File: config.mk
export PLATFORM = ihp-sg13g2
export DESIGN_NAME = and_or_issue
export DESIGN_NICKNAME = d
export VERILOG_FILES = /design/src/rtl/and_or_issue.sv
export SDC_FILE = /design/constraint.sdc
export NUM_CORES = 1
export LEC_CHECK = 0
export ABC_CLOCK_PERIOD_IN_PS = 2000
export BUFFER_PORTS_ARGS = -buffer_cell sg13g2_buf_1
export CAP_MARGIN = 10
export CORE_MARGIN = 20
export CORE_UTILIZATION = 55
export DETAILED_ROUTE_END_ITERATION = 6
export MAX_ROUTING_LAYER = Metal4
export PLACE_DENSITY = 0.79
export SETUP_SLACK_MARGIN = 0.3
export SYNTH_ARGS = -nofsm -noshare
export SYNTH_HDL_FRONTEND = slang
export SYNTH_SLANG_ARGS = --single-unit
File: constraint.sdc
create_clock -name clk -period 2 [get_ports clk]
set_clock_uncertainty 0.15 [all_clocks]
set_input_delay 0.4 -clock clk [delete_from_list [all_inputs] [get_ports clk]]
set_output_delay 0.4 -clock clk [all_outputs]
set_load 0.02 [all_outputs]
File: src/rtl/and_or_issue.sv
// Issue stage for the and_or block: queues commands, drives one at a time onto the and_or
// inputs, and returns each sampled result over a valid/ready channel.
module and_or_issue #(
   parameter int unsigned DATA_WIDTH = 4,
   parameter int unsigned DEPTH      = 4,
   parameter int unsigned CNT_WIDTH  = 3
) (
   input  logic                  clk,
   input  logic                  rst_n,
   input  logic                  cmdValid,
   output logic                  cmdReady,
   input  logic [DATA_WIDTH-1:0] cmdA,
   input  logic [DATA_WIDTH-1:0] cmdB,
   input  logic                  cmdOp,
   output logic [DATA_WIDTH-1:0] aIn,
   output logic [DATA_WIDTH-1:0] bIn,
   output logic                  doAnd,
   output logic                  doOr,
   input  logic [DATA_WIDTH-1:0] andOrOut,
   input  logic                  andOrIsAnd,
   output logic                  resValid,
   input  logic                  resReady,
   output logic [DATA_WIDTH-1:0] resData,
   output logic                  resIsAnd,
   output logic                  resErr,
   output logic [CNT_WIDTH-1:0]  cmdCount
);

   localparam int unsigned PTR_WIDTH = $clog2(DEPTH);
   localparam int unsigned ENT_WIDTH = 2 * DATA_WIDTH + 1;

   typedef enum logic [1:0] {StIdle, StIssue, StResp} stateT;

   stateT                 stateQ, stateD;
   logic [ENT_WIDTH-1:0]  mem [DEPTH];
   logic [PTR_WIDTH-1:0]  wrPtr, rdPtr;
   logic [ENT_WIDTH-1:0]  head;
   logic                  push, pop, capture, goIdle;

   assign cmdReady = (cmdCount != CNT_WIDTH'(DEPTH));
   assign push     = cmdValid && cmdReady;
   assign head     = mem[rdPtr];

   // Storage needs no reset: occupancy is tracked by cmdCount and the pointers.
   always_ff @(posedge clk) begin
      if (push) begin
         mem[wrPtr] <= {cmdOp, cmdA, cmdB};
      end
   end

   always_ff @(posedge clk or negedge rst_n) begin
      if (!rst_n) begin
         wrPtr    <= '0;
         rdPtr    <= '0;
         cmdCount <= '0;
      end else begin
         if (push) begin
            wrPtr <= wrPtr + PTR_WIDTH'(1);
         end
         if (pop) begin
            rdPtr <= rdPtr + PTR_WIDTH'(1);
         end
         if (push && !pop) begin
            cmdCount <= cmdCount + CNT_WIDTH'(1);
         end else if (pop && !push) begin
            cmdCount <= cmdCount - CNT_WIDTH'(1);
         end
      end
   end

   always_ff @(posedge clk or negedge rst_n) begin
      if (!rst_n) begin
         stateQ <= StIdle;
      end else begin
         stateQ <= stateD;
      end
   end

   always_comb begin
      stateD  = stateQ;
      pop     = 1'b0;
      capture = 1'b0;
      goIdle  = 1'b0;
      unique case (stateQ)
         StIdle: begin
            if (cmdCount != '0) begin
               pop    = 1'b1;
               stateD = StIssue;
            end
         end
         StIssue: begin
            capture = 1'b1;
            stateD  = StResp;
         end
         StResp: begin
            // resValid is always high here, so resReady alone completes the handshake
            if (resReady) begin
               if (cmdCount != '0) begin
                  pop    = 1'b1;
                  stateD = StIssue;
               end else begin
                  goIdle = 1'b1;
                  stateD = StIdle;
               end
            end
         end
         default: stateD = StIdle;
      endcase
   end

   always_ff @(posedge clk or negedge rst_n) begin
      if (!rst_n) begin
         aIn      <= '0;
         bIn      <= '0;
         doAnd    <= 1'b0;
         doOr     <= 1'b0;
         resValid <= 1'b0;
         resData  <= '0;
         resIsAnd <= 1'b0;
         resErr   <= 1'b0;
      end else begin
         if (pop) begin
            aIn      <= head[2*DATA_WIDTH-1:DATA_WIDTH];
            bIn      <= head[DATA_WIDTH-1:0];
            doAnd    <= head[ENT_WIDTH-1];
            doOr     <= ~head[ENT_WIDTH-1];
            resValid <= 1'b0;
         end
         if (capture) begin
            resData  <= andOrOut;
            resIsAnd <= andOrIsAnd;
            resErr   <= (andOrIsAnd != doAnd);
            resValid <= 1'b1;
         end
         if (goIdle) begin
            resValid <= 1'b0;
            doAnd    <= 1'b0;
            doOr     <= 1'b0;
         end
      end
   end

endmodule

Yosys cells after proc, flatten, opt, wreduce, memory -nomap -nowiden. Memory sizes are Yosys's and may differ from the RTL's. Cells that the tools add are included. W data, S select, Z words.

$add $sub $neg: 4. Eq/ne operators: 6. Mux-type cells: 22. Bitwise gates (word level): 1. Reduce and logical (&&, ||, !) cells: 11.

Operators by type and width (count): $mux W1 (16); $mux W3 (2); $pmux W2 S3 (1); $reduce_bool A3 Y1 (2); $add A2 B1 Y2 const B (2); $mux W2 (2); $ne A2 B2 Y1 const B (2); $reduce_bool A2 Y1 (2); $add A3 B1 Y3 const B (1); $logic_and A1 B1 Y1 (3); $ne A3 B3 Y1 const B (1); $sub A3 B1 Y3 const B (1); $eq A2 B1 Y1 const B (1); $eq A2 B2 Y1 const B (1); $logic_not A1 Y1 (2); $logic_not A2 Y1 (1); $pmux W1 S2 (1); $reduce_and A2 Y1 (1); $ne A1 B1 Y1 (1); $not A1 Y1 (1).

Register bits after elaboration: 26. Memory bits (writable): 36. Input bits: 18. Output and inout port bits: 21. Logic and storage cells: 57. Memories kept: 1.

Memories: mem (depth 4, bits a word 9, rd ports 1, clocked after Yosys merged registers in 0, wr ports 1, RTL line 35) `logic [ENT_WIDTH-1:0] mem [DEPTH];`.

Longest topological paths before layout. Gate-level depths: netlist of the first run.

Depth after elaboration: 7. Gate-level depth with buffers: 5. Mapped depth without buffers: 4.

Least setup slack after synthesis of the first run. Ideal clock, no wire load.

Kind: input to register. Start point: input port resReady. End point: register aIn[0]. Library setup time: 0.122 ns. Arrival: 0.924 ns. Slack: 0.804 ns. Stages on the path: 4. Cell sequence: nor2b_2 -> nor3_2 -> buf_8 -> mux2_1.

Longest elaborated chain between the ends: 2.

RTL lines: start: declaration (RTL line 22) `input logic resReady,`; $mux W1 (RTL line 97) `if (resReady) begin`; $pmux W1 S2 (RTL line 84) `unique case (stateQ)`; end signal: assignment (RTL line 123) `aIn <= head[2*DATA_WIDTH-1:DATA_WIDTH];`; end: declaration (RTL line 15) `output logic [DATA_WIDTH-1:0] aIn,`.

Every way passes these cells. A chain may end at the register's enable or synchronous reset.

Worst setup path in the final report of the first run.
Start point: register cmdCount[0]. End point: register rdPtr[1].

Longest elaborated chain between the ends: 4.

RTL lines: start: declaration (RTL line 26) `output logic [CNT_WIDTH-1:0] cmdCount`; start signal: assignment (RTL line 64) `cmdCount <= cmdCount + CNT_WIDTH'(1);`; start signal: assignment (RTL line 66) `cmdCount <= cmdCount - CNT_WIDTH'(1);`; $reduce_bool A3 Y1 * (RTL line 86, 98); $mux W1 * (RTL line 86, 98); $mux W1 (RTL line 97); $pmux W1 S2 * (RTL line 84); end signal: assignment (RTL line 61) `rdPtr <= rdPtr + PTR_WIDTH'(1);`; end: declaration (RTL line 36) `logic [PTR_WIDTH-1:0] wrPtr, rdPtr;`.

Mark *: on every way between the ends. The rest lies on a longest branch, timed or not.

==> out/results.tsv, run 1 <==
stage	metric	value	unit
place	Placed Cells	260	
cells_and_area	most common cell after layout, fill and taps aside	dfrbpq_1	
clock_network	root buffer cell	buf_4	
floorplan	num tapcells	0	
routing	DRT iter0 DRCs	63	
cells_and_area	Multi-input gate area	1727	sq um
critical_path	Worst EP arrival	1.53	ns
critical_path	RR Startpoint	cmdCount[0]	
place	Final GP Congestion	0.5796	
synth	Syn Inst Count	182	
global_routing	initial antenna violation count	0	
routing	DR WL/cell	26.56	um
clock_network	insertion delay of the later-clocked pin in the worst-skew pair	0.33	ns
clock_network	clk sinks	62	
run_status	violations in the final reports	max-fanout violations	
sta	RSZ-0062 raised after global routing	false	
power	Power, Total	0.005152	W
run_status	status	finished, violations left	
global_routing	maximum number of pins on one net before global-route repair	17	
critical_path	flop-to-flop setup slack	0.52	ns
critical_path	crit path kind	reg -> reg	
global_routing	Overall Global Routing Usage	8.638	%
sta	Fmax	676.5	MHz
routing	routed via count	1587	
synth	Avg Synthesized Cell Area	27.07	sq um
sta	minimum period implied by the final worst setup slack	1.478	ns
cells_and_area	Antenna diodes	0	
sta	Setup TNS Final	0	ns
routing	Routed Antenna Nets	0	
synth	FF+latch count, synth	62	
cells_and_area	Layout Cells excl Fill	279	
place	port bufs	38	
floorplan	die area	18130	sq um
routing	DRC	0	
critical_path	element type at the critical path start	flip-flop	
global_routing	vias in the first global route	1769	
critical_path	CP Data Required Time	2.05	ns
min_path	worst hold path type	in -> reg	
min_path	hold depth	2	
min_path	min-delay src	andOrOut[2]	
clock_network	CTS max path bufs	2	
synth	Most used DFF post-synth	dfrbpq_1	
min_path	WHS Endpoint	resData[2]	
power	leakage	210.6	nW
sta	slew at the pin with the worst max-slew slack	0.3448	ns
floorplan	Die X	134.6	um
cells_and_area	Sequential Area	3037	sq um
power	P per Cell Area	881.5	nW/um^2
cells_and_area	most frequent cells in the layout	62 x dfrbpq_1, 49 x buf_1, 47 x mux2_1	
cells_and_area	Layout Area Growth over Synthesis	18.64	%
clock_network	CTS tree	built	
cells_and_area	nets	297	
critical_path	Worst Setup End Kind	flip-flop	
synth	post-synthesis mux area share	25.49	%
sta	Hold Vio Cnt, Final	0	
synth	Netlist Area Pre-Place	4926	sq um
sta	Pins Over Slew Limit	0	
routing	drt total wl	7.409	mm
cells_and_area	layout cell share with drive strength beyond 1	10.39	%
synth	YS warnings	1	
clock_network	hold buffers post-CTS	0	
sta	Slew HR	86.25	%
synth	sequential area share after synthesis	61.66	%
routing	DRT Pass-1 Iters	4	
place	HPWL Detailed	5.537	mm
clock_network	Gates resized, CTS repair	0	
floorplan	row count	24	
routing	drt via density	5.688	
sta	Final Setup Violations	0	
power	Max IR drop VDD	4386	uV
sta	Final period util	73.91	%
synth	main combinational cell family by area after synthesis	multiplexers	
critical_path	CP max FO	8	
synth	post-synthesis simple-gate area fraction	6.151	%
job	Max Cap Viol	0	
synth	Synth cell types	29	
floorplan	core area	8535	sq um
global_routing	total gr overflow	0	
global_routing	first-pass GRT wire length	11.79	mm
clock_network	number of setup buffers added after CTS	0	
critical_path	reg2reg path depth	6	
sta	number of max-fanout violations in the final report	1	
clock_network	CTS Buf Count	17	
critical_path	worst reg2reg endpoint	rdPtr[1]	
floorplan	I/O pin total	39	
synth	xor and xnor area share after synthesis	1.768	%
clock_network	Clk pin slew, worst setup/hold paths	0.03	ns
cells_and_area	filler instances	363	
synth	compound-gate portion of the synthesized area	1.657	%
clock_network	htree depth	4	
floorplan	initial core utilization	57.72	%
floorplan	Die Ht	134.6	um
-- routing by layer --
layer	vias up	wire [um]	share of wire (%)	track usage, %
Metal1	870	-	-	-
Metal2	704	4086	55	15.54
Metal3	13	3254	44	9.939
Metal4	0	68	0.92	0
Metal5	-	0	0	-
-- layout make-up --
type | instances | share of cell area (%)
inverter | 6 | 0.5588
clock buffer | 17 | 6.706
multi-input combinational | 104 | 29.56
clock inverter | 2 | 0.1863
timing repair buffer | 52 | 6.551
tie | 36 | 4.471
sequential | 62 | 51.97
-- critical path: stages, from the launching register on --
cell and delay, ns:
dfrbpq_1 0.19, buf_1 0.16, nor3_1 0.09, nor3_2 0.29, buf_1 0.27, nand2_1 0.10
xnor2_1 0.09
-- through the flow --
stage	util, %	instance area [sq um]	hold slack, ns	setup slack (ns)
after floorplan	-	5180	0.1287	0.8043
after global placement	63.75	5441	0.1297	0.3899
after detailed placement	63.75	5441	0.1349	0.4029
after CTS	68.47	5844	0.1013	0.5042
after global routing	68.47	5844	0.08532	0.3707
final	68.47	5844	0.1156	0.5218
-- logic make-up after synthesis --
family / after synthesis
AND/OR/NAND/NOR: 30
AO/OA/AOI/OAI: 9
XOR/XNOR: 6
flip-flops: 62
buffers and inverters: 15
other: 1
multiplexers: 59
-- worst max-delay path by stage --
stage	from	endpoint	slack (ns)	cells past startpoint
after floorplan	resReady	aIn[0]	0.80	4
after global placement	resReady	aIn[0]	0.39	5
after detailed placement	resReady	rdPtr[1]	0.40	6
after CTS	cmdCount[0]	rdPtr[1]	0.50	6
after global routing	cmdCount[0]	rdPtr[1]	0.37	6
final	cmdCount[0]	rdPtr[1]	0.52	6
-- where the power goes --
part | internal (W) | switching, W | total (W)
Sequential | 0.00256 | 0.000253 | 0.00281
Combinational | 0.000830 | 0.000571 | 0.00140
Clock | 0.000604 | 0.000332 | 0.000936
Total | 0.00400 | 0.00116 | 0.00515
-- state kept, by name, indices dropped and copies added (netlist names) --
register and flops:
bIn 4, aIn 4, doAnd 1, wrPtr 2
resValid 1, cmdCount 3, resIsAnd 1, rdPtr 2
stateQ 2, doOr 1, resData 4, resErr 1
mem 36
-- cells in the mapped netlist (2+ instances only) --
cell | number | share of area, %
a21oi_1 | 2 | 0.37
and2_1 | 2 | 0.37
and4_1 | 2 | 0.59
buf_2 | 2 | 0.37
buf_4 | 5 | 1.5
dfrbpq_1 | 62 | 62
inv_1 | 6 | 0.66
mux2_1 | 47 | 17
mux2_2 | 3 | 1.2
mux4_1 | 9 | 7.0
nand2_1 | 5 | 0.74
nand2b_1 | 2 | 0.37
nand3_1 | 3 | 0.55
nor2b_1 | 5 | 0.92
nor3_1 | 3 | 0.55
o21ai_1 | 7 | 1.3
xnor2_1 | 5 | 1.5
Power figures use the tool's default switching activity.
==> run 2, diff against run 1 <==
--- a/config.mk
+++ b/config.mk
@@ -5,14 +5,15 @@
 export SDC_FILE = /design/constraint.sdc
 export NUM_CORES = 1
 export LEC_CHECK = 0
-export ABC_CLOCK_PERIOD_IN_PS = 2000
+export ABC_AREA = 1
+export ABC_CLOCK_PERIOD_IN_PS = 1300
 export BUFFER_PORTS_ARGS = -buffer_cell sg13g2_buf_1
 export CAP_MARGIN = 10
 export CORE_MARGIN = 20
-export CORE_UTILIZATION = 55
+export CORE_UTILIZATION = 51
 export DETAILED_ROUTE_END_ITERATION = 6
 export MAX_ROUTING_LAYER = Metal4
-export PLACE_DENSITY = 0.79
+export PLACE_DENSITY = 0.77
 export SETUP_SLACK_MARGIN = 0.3
 export SYNTH_ARGS = -nofsm -noshare
 export SYNTH_HDL_FRONTEND = slang
==> constraint.sdc (replaced) <==
create_clock -name clk -period 1.3 [get_ports clk]
set_clock_uncertainty 0.15 [all_clocks]
set_input_delay 0.26 -clock clk [delete_from_list [all_inputs] [get_ports clk]]
set_output_delay 0.26 -clock clk [all_outputs]
set_load 0.02 [all_outputs]
==> run 2 against run 1 <==
  * The flow finishes with violations (max-fanout violations, negative setup slack)
  * Wire length up 84%
  * First-iteration DRC count rose to 5.4 times the previous value
  * Count of clock-buffer cells in the layout increased by 13
  * Critical path type unchanged
  * Critical endpoint is now resValid
  * Highest routed layer unchanged
==> out/results.tsv, run 2 <==
stage	metric	value	unit
synth	Yosys top cell area share	59.83	%
synth	sequential area share after synthesis	59.83	%
floorplan	num tapcells	0	
clock_network	htree depth	4	
min_path	worst hold path type	in -> reg	
run_status	violations in the final reports	max-fanout violations, negative setup slack	
routing	DRC	0	
cells_and_area	Largest Register	mem	
critical_path	Worst EP arrival	1.41	ns
critical_path	CP Data Required Time	1.35	ns
critical_path	Worst Setup End Kind	flip-flop	
sta	number of max-fanout violations in the final report	1	
routing	drt via density	6.042	
power	P per Cell Area	1329	nW/um^2
synth	Most used DFF post-synth	dfrbpq_1	
job	Max Cap Viol	0	
cells_and_area	Antenna diodes	0	
critical_path	Worst path max stage delay	0.19	ns
sta	Slew HR	91.69	%
cells_and_area	fin util	79.98	%
synth	Synth area leader	dfrbpq_1	
cells_and_area	Post-Layout Inst Area	7510	sq um
cells_and_area	filler instances	305	
sta	Fmax	739.1	MHz
synth	post-synthesis mux area share	1.787	%
cells_and_area	most common cell after layout, fill and taps aside	o21ai_1	
clock_network	CTS max path bufs	2	
synth	most common library cells after synthesis	75 x o21ai_1, 62 x dfrbpq_1, 60 x nand2_1	
critical_path	slowest cell on the critical path	dfrbpq_2	
global_routing	vias in the first global route	2615	
global_routing	first-pass GRT wire length	17.47	mm
clock_network	clk sinks	62	
critical_path	CP Cell Sequence	buf_1, buf_8, buf_8, nor3_2, buf_1, nand4_1, nand2_1, o21ai_1	
place	Final GP Congestion	0.6115	
floorplan	core area	9390	sq um
sta	minimum period implied by the final worst setup slack	1.353	ns
sta	Hold Vio Cnt, Final	0	
critical_path	element type at the critical path start	flip-flop	
routing	DR WL/cell	28.49	um
floorplan	row count	25	
synth	Synth cell types	17	
sta	slew at the pin with the worst max-slew slack	0.2084	ns
place	placed cell areas	5697	sq um
critical_path	CP max FO	3	
synth	ranking of synthesized cells by area	dfrbpq_1 60%, o21ai_1 13%, nand2_1 8.6%, inv_1 4.3%, a21oi_1 2.3%	
sta	Final period util	104.1	%
synth	Syn Inst Count	301	
routing	routed via count	2894	
sta	Pins Over Slew Limit	0	
synth	xor and xnor area share after synthesis	2.001	%
global_routing	Overall Global Routing Usage	11.53	%
synth	compound-gate portion of the synthesized area	15.73	%
clock_network	CTS Buf Count	17	
place	port bufs	38	
clock_network	root buffer cell	buf_4	
global_routing	maximum number of pins on one net before global-route repair	17	
cells_and_area	most frequent cells in the layout	75 x o21ai_1, 70 x buf_1, 54 x buf_8	
cells_and_area	layout cell share with drive strength beyond 1	27.14	%
power	leakage	201.6	nW
clock_network	insertion delay of the later-clocked pin in the worst-skew pair	0.33	ns
sta	RSZ-0062 raised after global routing	true	
floorplan	initial core utilization	54.07	%
global_routing	total gr overflow	0	
synth	Netlist Area Pre-Place	5077	sq um
clock_network	CTS tree	built	
global_routing	initial antenna violation count	0	
routing	Routed Antenna Nets	0	
cells_and_area	Layout Area Growth over Synthesis	47.93	%
floorplan	Die X	139.8	um
synth	post-synthesis simple-gate area fraction	13.08	%
clock_network	Clk pin slew, worst setup/hold paths	0.04	ns
critical_path	crit path kind	reg -> reg	
floorplan	I/O pin total	39	
cells_and_area	nets	484	
floorplan	Die Ht	139.8	um
synth	most common cell in the netlist	o21ai_1	
cells_and_area	max reg flops	36	
place	HPWL Detailed	6.546	mm
floorplan	die area	19540	sq um
routing	DRT iter0 DRCs	341	
sta	Final Setup Violations	4	
synth	Avg Synthesized Cell Area	16.87	sq um
power	Max IR drop VDD	13980	uV
synth	YS warnings	1	
sta	Setup WS post-layout	-0.05301	ns
routing	DRT Pass-1 Iters	4	
routing	drt total wl	13.65	mm
synth	main combinational cell family by area after synthesis	compound AO/OA/AOI/OAI gates	
synth	FF+latch count, synth	62	
run_status	status	finished, violations left	
==> run 2: cell types whose count changed in the layout (fill, tap and decap cells not counted), sizes merged, moves of 13 or more <==
cell and delta:
mux2 -45, o21ai +68, nor2 +13, nand2 +58, inv +34, buf +79
==> run 2: cells by family after synthesis <==
logic type	after synthesis
AOI/OAI and AO/OA	88
and+or+nand+nor	86
DFF	62
buffers and inverters	52
xor gates and xnor gates	7
muxes	5
other	1
==> run 2: layout make-up <==
class / instances / area [sq um] / area share, %
flip-flops and latches: 62 / 3077 / 40.98
clock inverters: 2 / 10.89 / 0.1450
inverters: 40 / 226.8 / 3.020
multi-input cells: 186 / 1733 / 23.07
clock buffers: 30 / 486.3 / 6.475
tie cells: 36 / 261.3 / 3.479
repair buffers: 123 / 1715 / 22.83
==> run 2: path summary, 6_finish.rpt <==
kind	end	slack, ns	cells past startpoint	startpoint
worst max-delay path	resValid	-0.05	8	cmdCount[1]
worst min-delay path	mem[2][7]	0.005	3	cmdA[3]
worst max register to register	resValid	-0.05	8	cmdCount[1]
worst min register to register	wrPtr[0]	0.14	1	wrPtr[0]
max in group asynchronous	resData[0]	0.67	2	rst_n
min in group asynchronous	stateQ[1]	0.11	1	rst_n
==> run 2: routing by layer <==
metal   vias up  track usage [%]  wire (um)
Metal3      214            11.18       5209
Metal1     1333                -          -
Metal2     1347            22.42       6899
Metal5        -                -          0
Metal4        0            1.127       1536
==> run 2: what timing repair did <==
action | CTS | global route
hold endpoints to repair | 5 | 0
gates resized for setup | 105 | 29
pin swaps | 14 | 13
setup endpoints to repair | 70 | 77
setup buffers | 32 | 19
hold buffers | 5 | 0
==> run 2: metrics by stage <==
stage	hold slack (ns)	setup TNS (ns)	power, W	instances	worst slack [ns]
after CTS	0.009014	0	0.009033	460	0.1320
after detailed placement	0.1233	0	0.006345	391	0.05028
after floorplan	0.1104	0	0.005662	336	0.1821
after global placement	0.1250	0	0.006237	391	0.09001
final	0.004853	-0.09883	0.009980	479	-0.05301
after global routing	0.001803	-0.2657	0.01034	479	-0.06696
==> run 2: worst max-delay path, delay by kind of cell, from the launching register on <==
| kind | cells | cell delay, ns |
|---|---|---|
| buffers and inverters | 4 | 0.34 |
| and+or+nand+nor | 3 | 0.44 |
| AOI/OAI and AO/OA | 1 | 0.11 |
| DFF | 1 | 0.19 |
==> run 2: report_power, final <==
| group | switching [W] | internal (W) |
|---|---|---|
| clock network | 0.000623 | 0.00104 |
| logic | 0.00198 | 0.00200 |
| registers | 0.000433 | 0.00391 |
| total | 0.00303 | 0.00695 |
==> run 3, diff against run 2 <==
--- a/config.mk
+++ b/config.mk
@@ -9,11 +9,12 @@
 export ABC_CLOCK_PERIOD_IN_PS = 1300
 export BUFFER_PORTS_ARGS = -buffer_cell sg13g2_buf_1
 export CAP_MARGIN = 10
+export CORE_ASPECT_RATIO = 1.2
 export CORE_MARGIN = 20
-export CORE_UTILIZATION = 51
+export CORE_UTILIZATION = 35
 export DETAILED_ROUTE_END_ITERATION = 6
+export HOLD_SLACK_MARGIN = 0.05
 export MAX_ROUTING_LAYER = Metal4
-export PLACE_DENSITY = 0.77
 export SETUP_SLACK_MARGIN = 0.3
 export SYNTH_ARGS = -nofsm -noshare
 export SYNTH_HDL_FRONTEND = slang
==> run 3 against run 2 <==
  * The flow finishes with violations (max-fanout violations)
  * Hold slack gained 0.038 ns
  * Via count is 14% lower
  * Non-clock buffer count is 5 higher
  * Wire length decreased by 28%
  * First-iteration DRC count decreased by 63%
  * Critical path depth shrank 5
  * Global-route usage fell by 4.0 points
  * Utilization down 26 points
  * Count of clock-buffer cells in the layout is the same
  * Critical endpoint is now cmdReady
  * Largest power group unchanged
  * Highest routed layer unchanged
==> out/results.tsv, run 3 (same netlist as run 2, synthesis figures left out) <==
stage	metric	value	unit
run_status	status	finished, violations left	
run_status	violations in the final reports	max-fanout violations	
routing	Routed Antenna Nets	0	
critical_path	crit path kind	reg -> out	
clock_network	htree depth	4	
sta	Pins Over Slew Limit	0	
floorplan	Die Ht	171.9	um
floorplan	num tapcells	0	
sta	RSZ-0062 raised after global routing	true	
routing	drt total wl	9.865	mm
place	HPWL Detailed	6.513	mm
sta	slew at the pin with the worst max-slew slack	0.2136	ns
global_routing	Overall Global Routing Usage	7.496	%
critical_path	Worst EP arrival	0.79	ns
place	Final GP Congestion	0.5803	
routing	DRT Metal2 WL	5.670	mm
clock_network	CTS max path bufs	2	
floorplan	Die X	149.9	um
sta	Final period util	92.10	%
global_routing	first-pass GRT wire length	15.44	mm
sta	Slew HR	91.48	%
critical_path	element type at the critical path start	flip-flop	
floorplan	initial core utilization	36.09	%
power	Max IR drop VDD	16890	uV
place	port bufs	38	
sta	Fmax	835.2	MHz
floorplan	row count	34	
cells_and_area	Antenna diodes	0	
cells_and_area	nets	489	
global_routing	total gr overflow	0	
sta	Setup TNS Final	0	ns
sta	minimum period implied by the final worst setup slack	1.197	ns
routing	DRC	0	
job	Max Cap Viol	0	
critical_path	Worst Setup End Kind	primary output	
routing	drt via density	5.163	
cells_and_area	Largest Register	mem	
clock_network	insertion delay of the later-clocked pin in the worst-skew pair	0.33	ns
clock_network	clk sinks	62	
routing	routed via count	2499	
sta	Hold Vio Cnt, Final	0	
cells_and_area	max reg flops	36	
global_routing	maximum number of pins on one net before global-route repair	17	
power	leakage	470.6	nW
cells_and_area	layout cell share with drive strength beyond 1	23.35	%
critical_path	CP max FO	3	
sta	number of max-fanout violations in the final report	1	
clock_network	CTS tree	built	
sta	Fin Hold WS	0.04263	ns
clock_network	Clk pin slew, worst setup/hold paths	0.03	ns
place	pre-CTS WS	0.03304	ns
routing	routed wl Metal3	4.024	mm
routing	Metal4 wire length	170	um
min_path	worst hold path type	in -> reg	
cells_and_area	most frequent cells in the layout	76 x buf_1, 75 x o21ai_1, 54 x buf_8	
floorplan	core area	14070	sq um
global_routing	vias in the first global route	2568	
sta	Setup WS post-layout	0.1027	ns
power	P per Cell Area	1253	nW/um^2
cells_and_area	Layout Area Growth over Synthesis	48.21	%
floorplan	die area	25780	sq um
clock_network	root buffer cell	buf_4	
routing	Top Metal Used	Metal4	
routing	DRT Pass-1 Iters	4	
sta	Final Setup Violations	0	
clock_network	CTS Buf Count	17	
cells_and_area	most common cell after layout, fill and taps aside	buf_1	
floorplan	I/O pin total	39	
critical_path	CP Data Required Time	0.89	ns
routing	DRT iter0 DRCs	127	
routing	DR WL/cell	20.38	um
global_routing	initial antenna violation count	0	
==> run 3: power by group <==
part,switching [W],internal (W),total [W]
Clock,0.000576,0.00104,0.00162
Sequential,0.000367,0.00391,0.00428
Combinational,0.00162,0.00191,0.00353
Total,0.00256,0.00686,0.00943
==> run 3: worst paths after layout <==
path                                   from          end  slack (ns)  depth (start not counted)
worst max-delay path            cmdCount[0]     cmdReady        0.10                          3
worst min-delay path               resReady    stateQ[1]        0.04                          4
worst max register to register  cmdCount[0]  cmdCount[1]        0.13                         11
worst min register to register    mem[2][6]    mem[2][6]        0.14                          2
max in group asynchronous             rst_n   resData[1]        0.69                          2
min in group asynchronous             rst_n   resData[3]        0.11                          1
==> run 3: critical path, cell delays in order, from the launching register on <==
cell	delay, ns
dfrbpq_2	0.19
nor2_2	0.08
nand2_2	0.09
buf_8	0.10
==> run 3: metrics by stage <==
stage | area, sq um | total power, W | instances | utilization [%]
floorplan | 5340 | 0.005662 | 336 | -
global placement | 5728 | 0.006270 | 393 | 40.73
detailed placement | 5728 | 0.006346 | 393 | 40.73
CTS | 7176 | 0.008871 | 469 | 51.02
global route | 7524 | 0.009941 | 484 | 53.50
finish | 7524 | 0.009428 | 484 | 53.50
==> run 3: area by class of cell <==
cell class / count / area, sq um
flip-flops and latches: 62 / 3077
inverters: 40 / 225.0
fillers: 770 / 6541
repair buffers: 128 / 1753
clock inverters: 2 / 10.89
clock buffers: 30 / 486.3
tie cells: 36 / 261.3
multi-input cells: 186 / 1711
==> run 3: routing by layer <==
metal / vias to the layer above / track usage, %
Metal1: 1339 / -
Metal2: 1132 / 14.13
Metal3: 28 / 8.078
Metal4: 0 / 0.1087
Metal5: - / -
==> run 3: timing repair <==
action / 4_1_cts / 5_1_grt
resized for setup: 87 / 30
hold buffers: 14 / 0
endpoints found under the hold margin: 44 / 0
setup buffers: 30 / 15
pin swaps: 11 / 12
endpoints found under the setup margin: 71 / 73
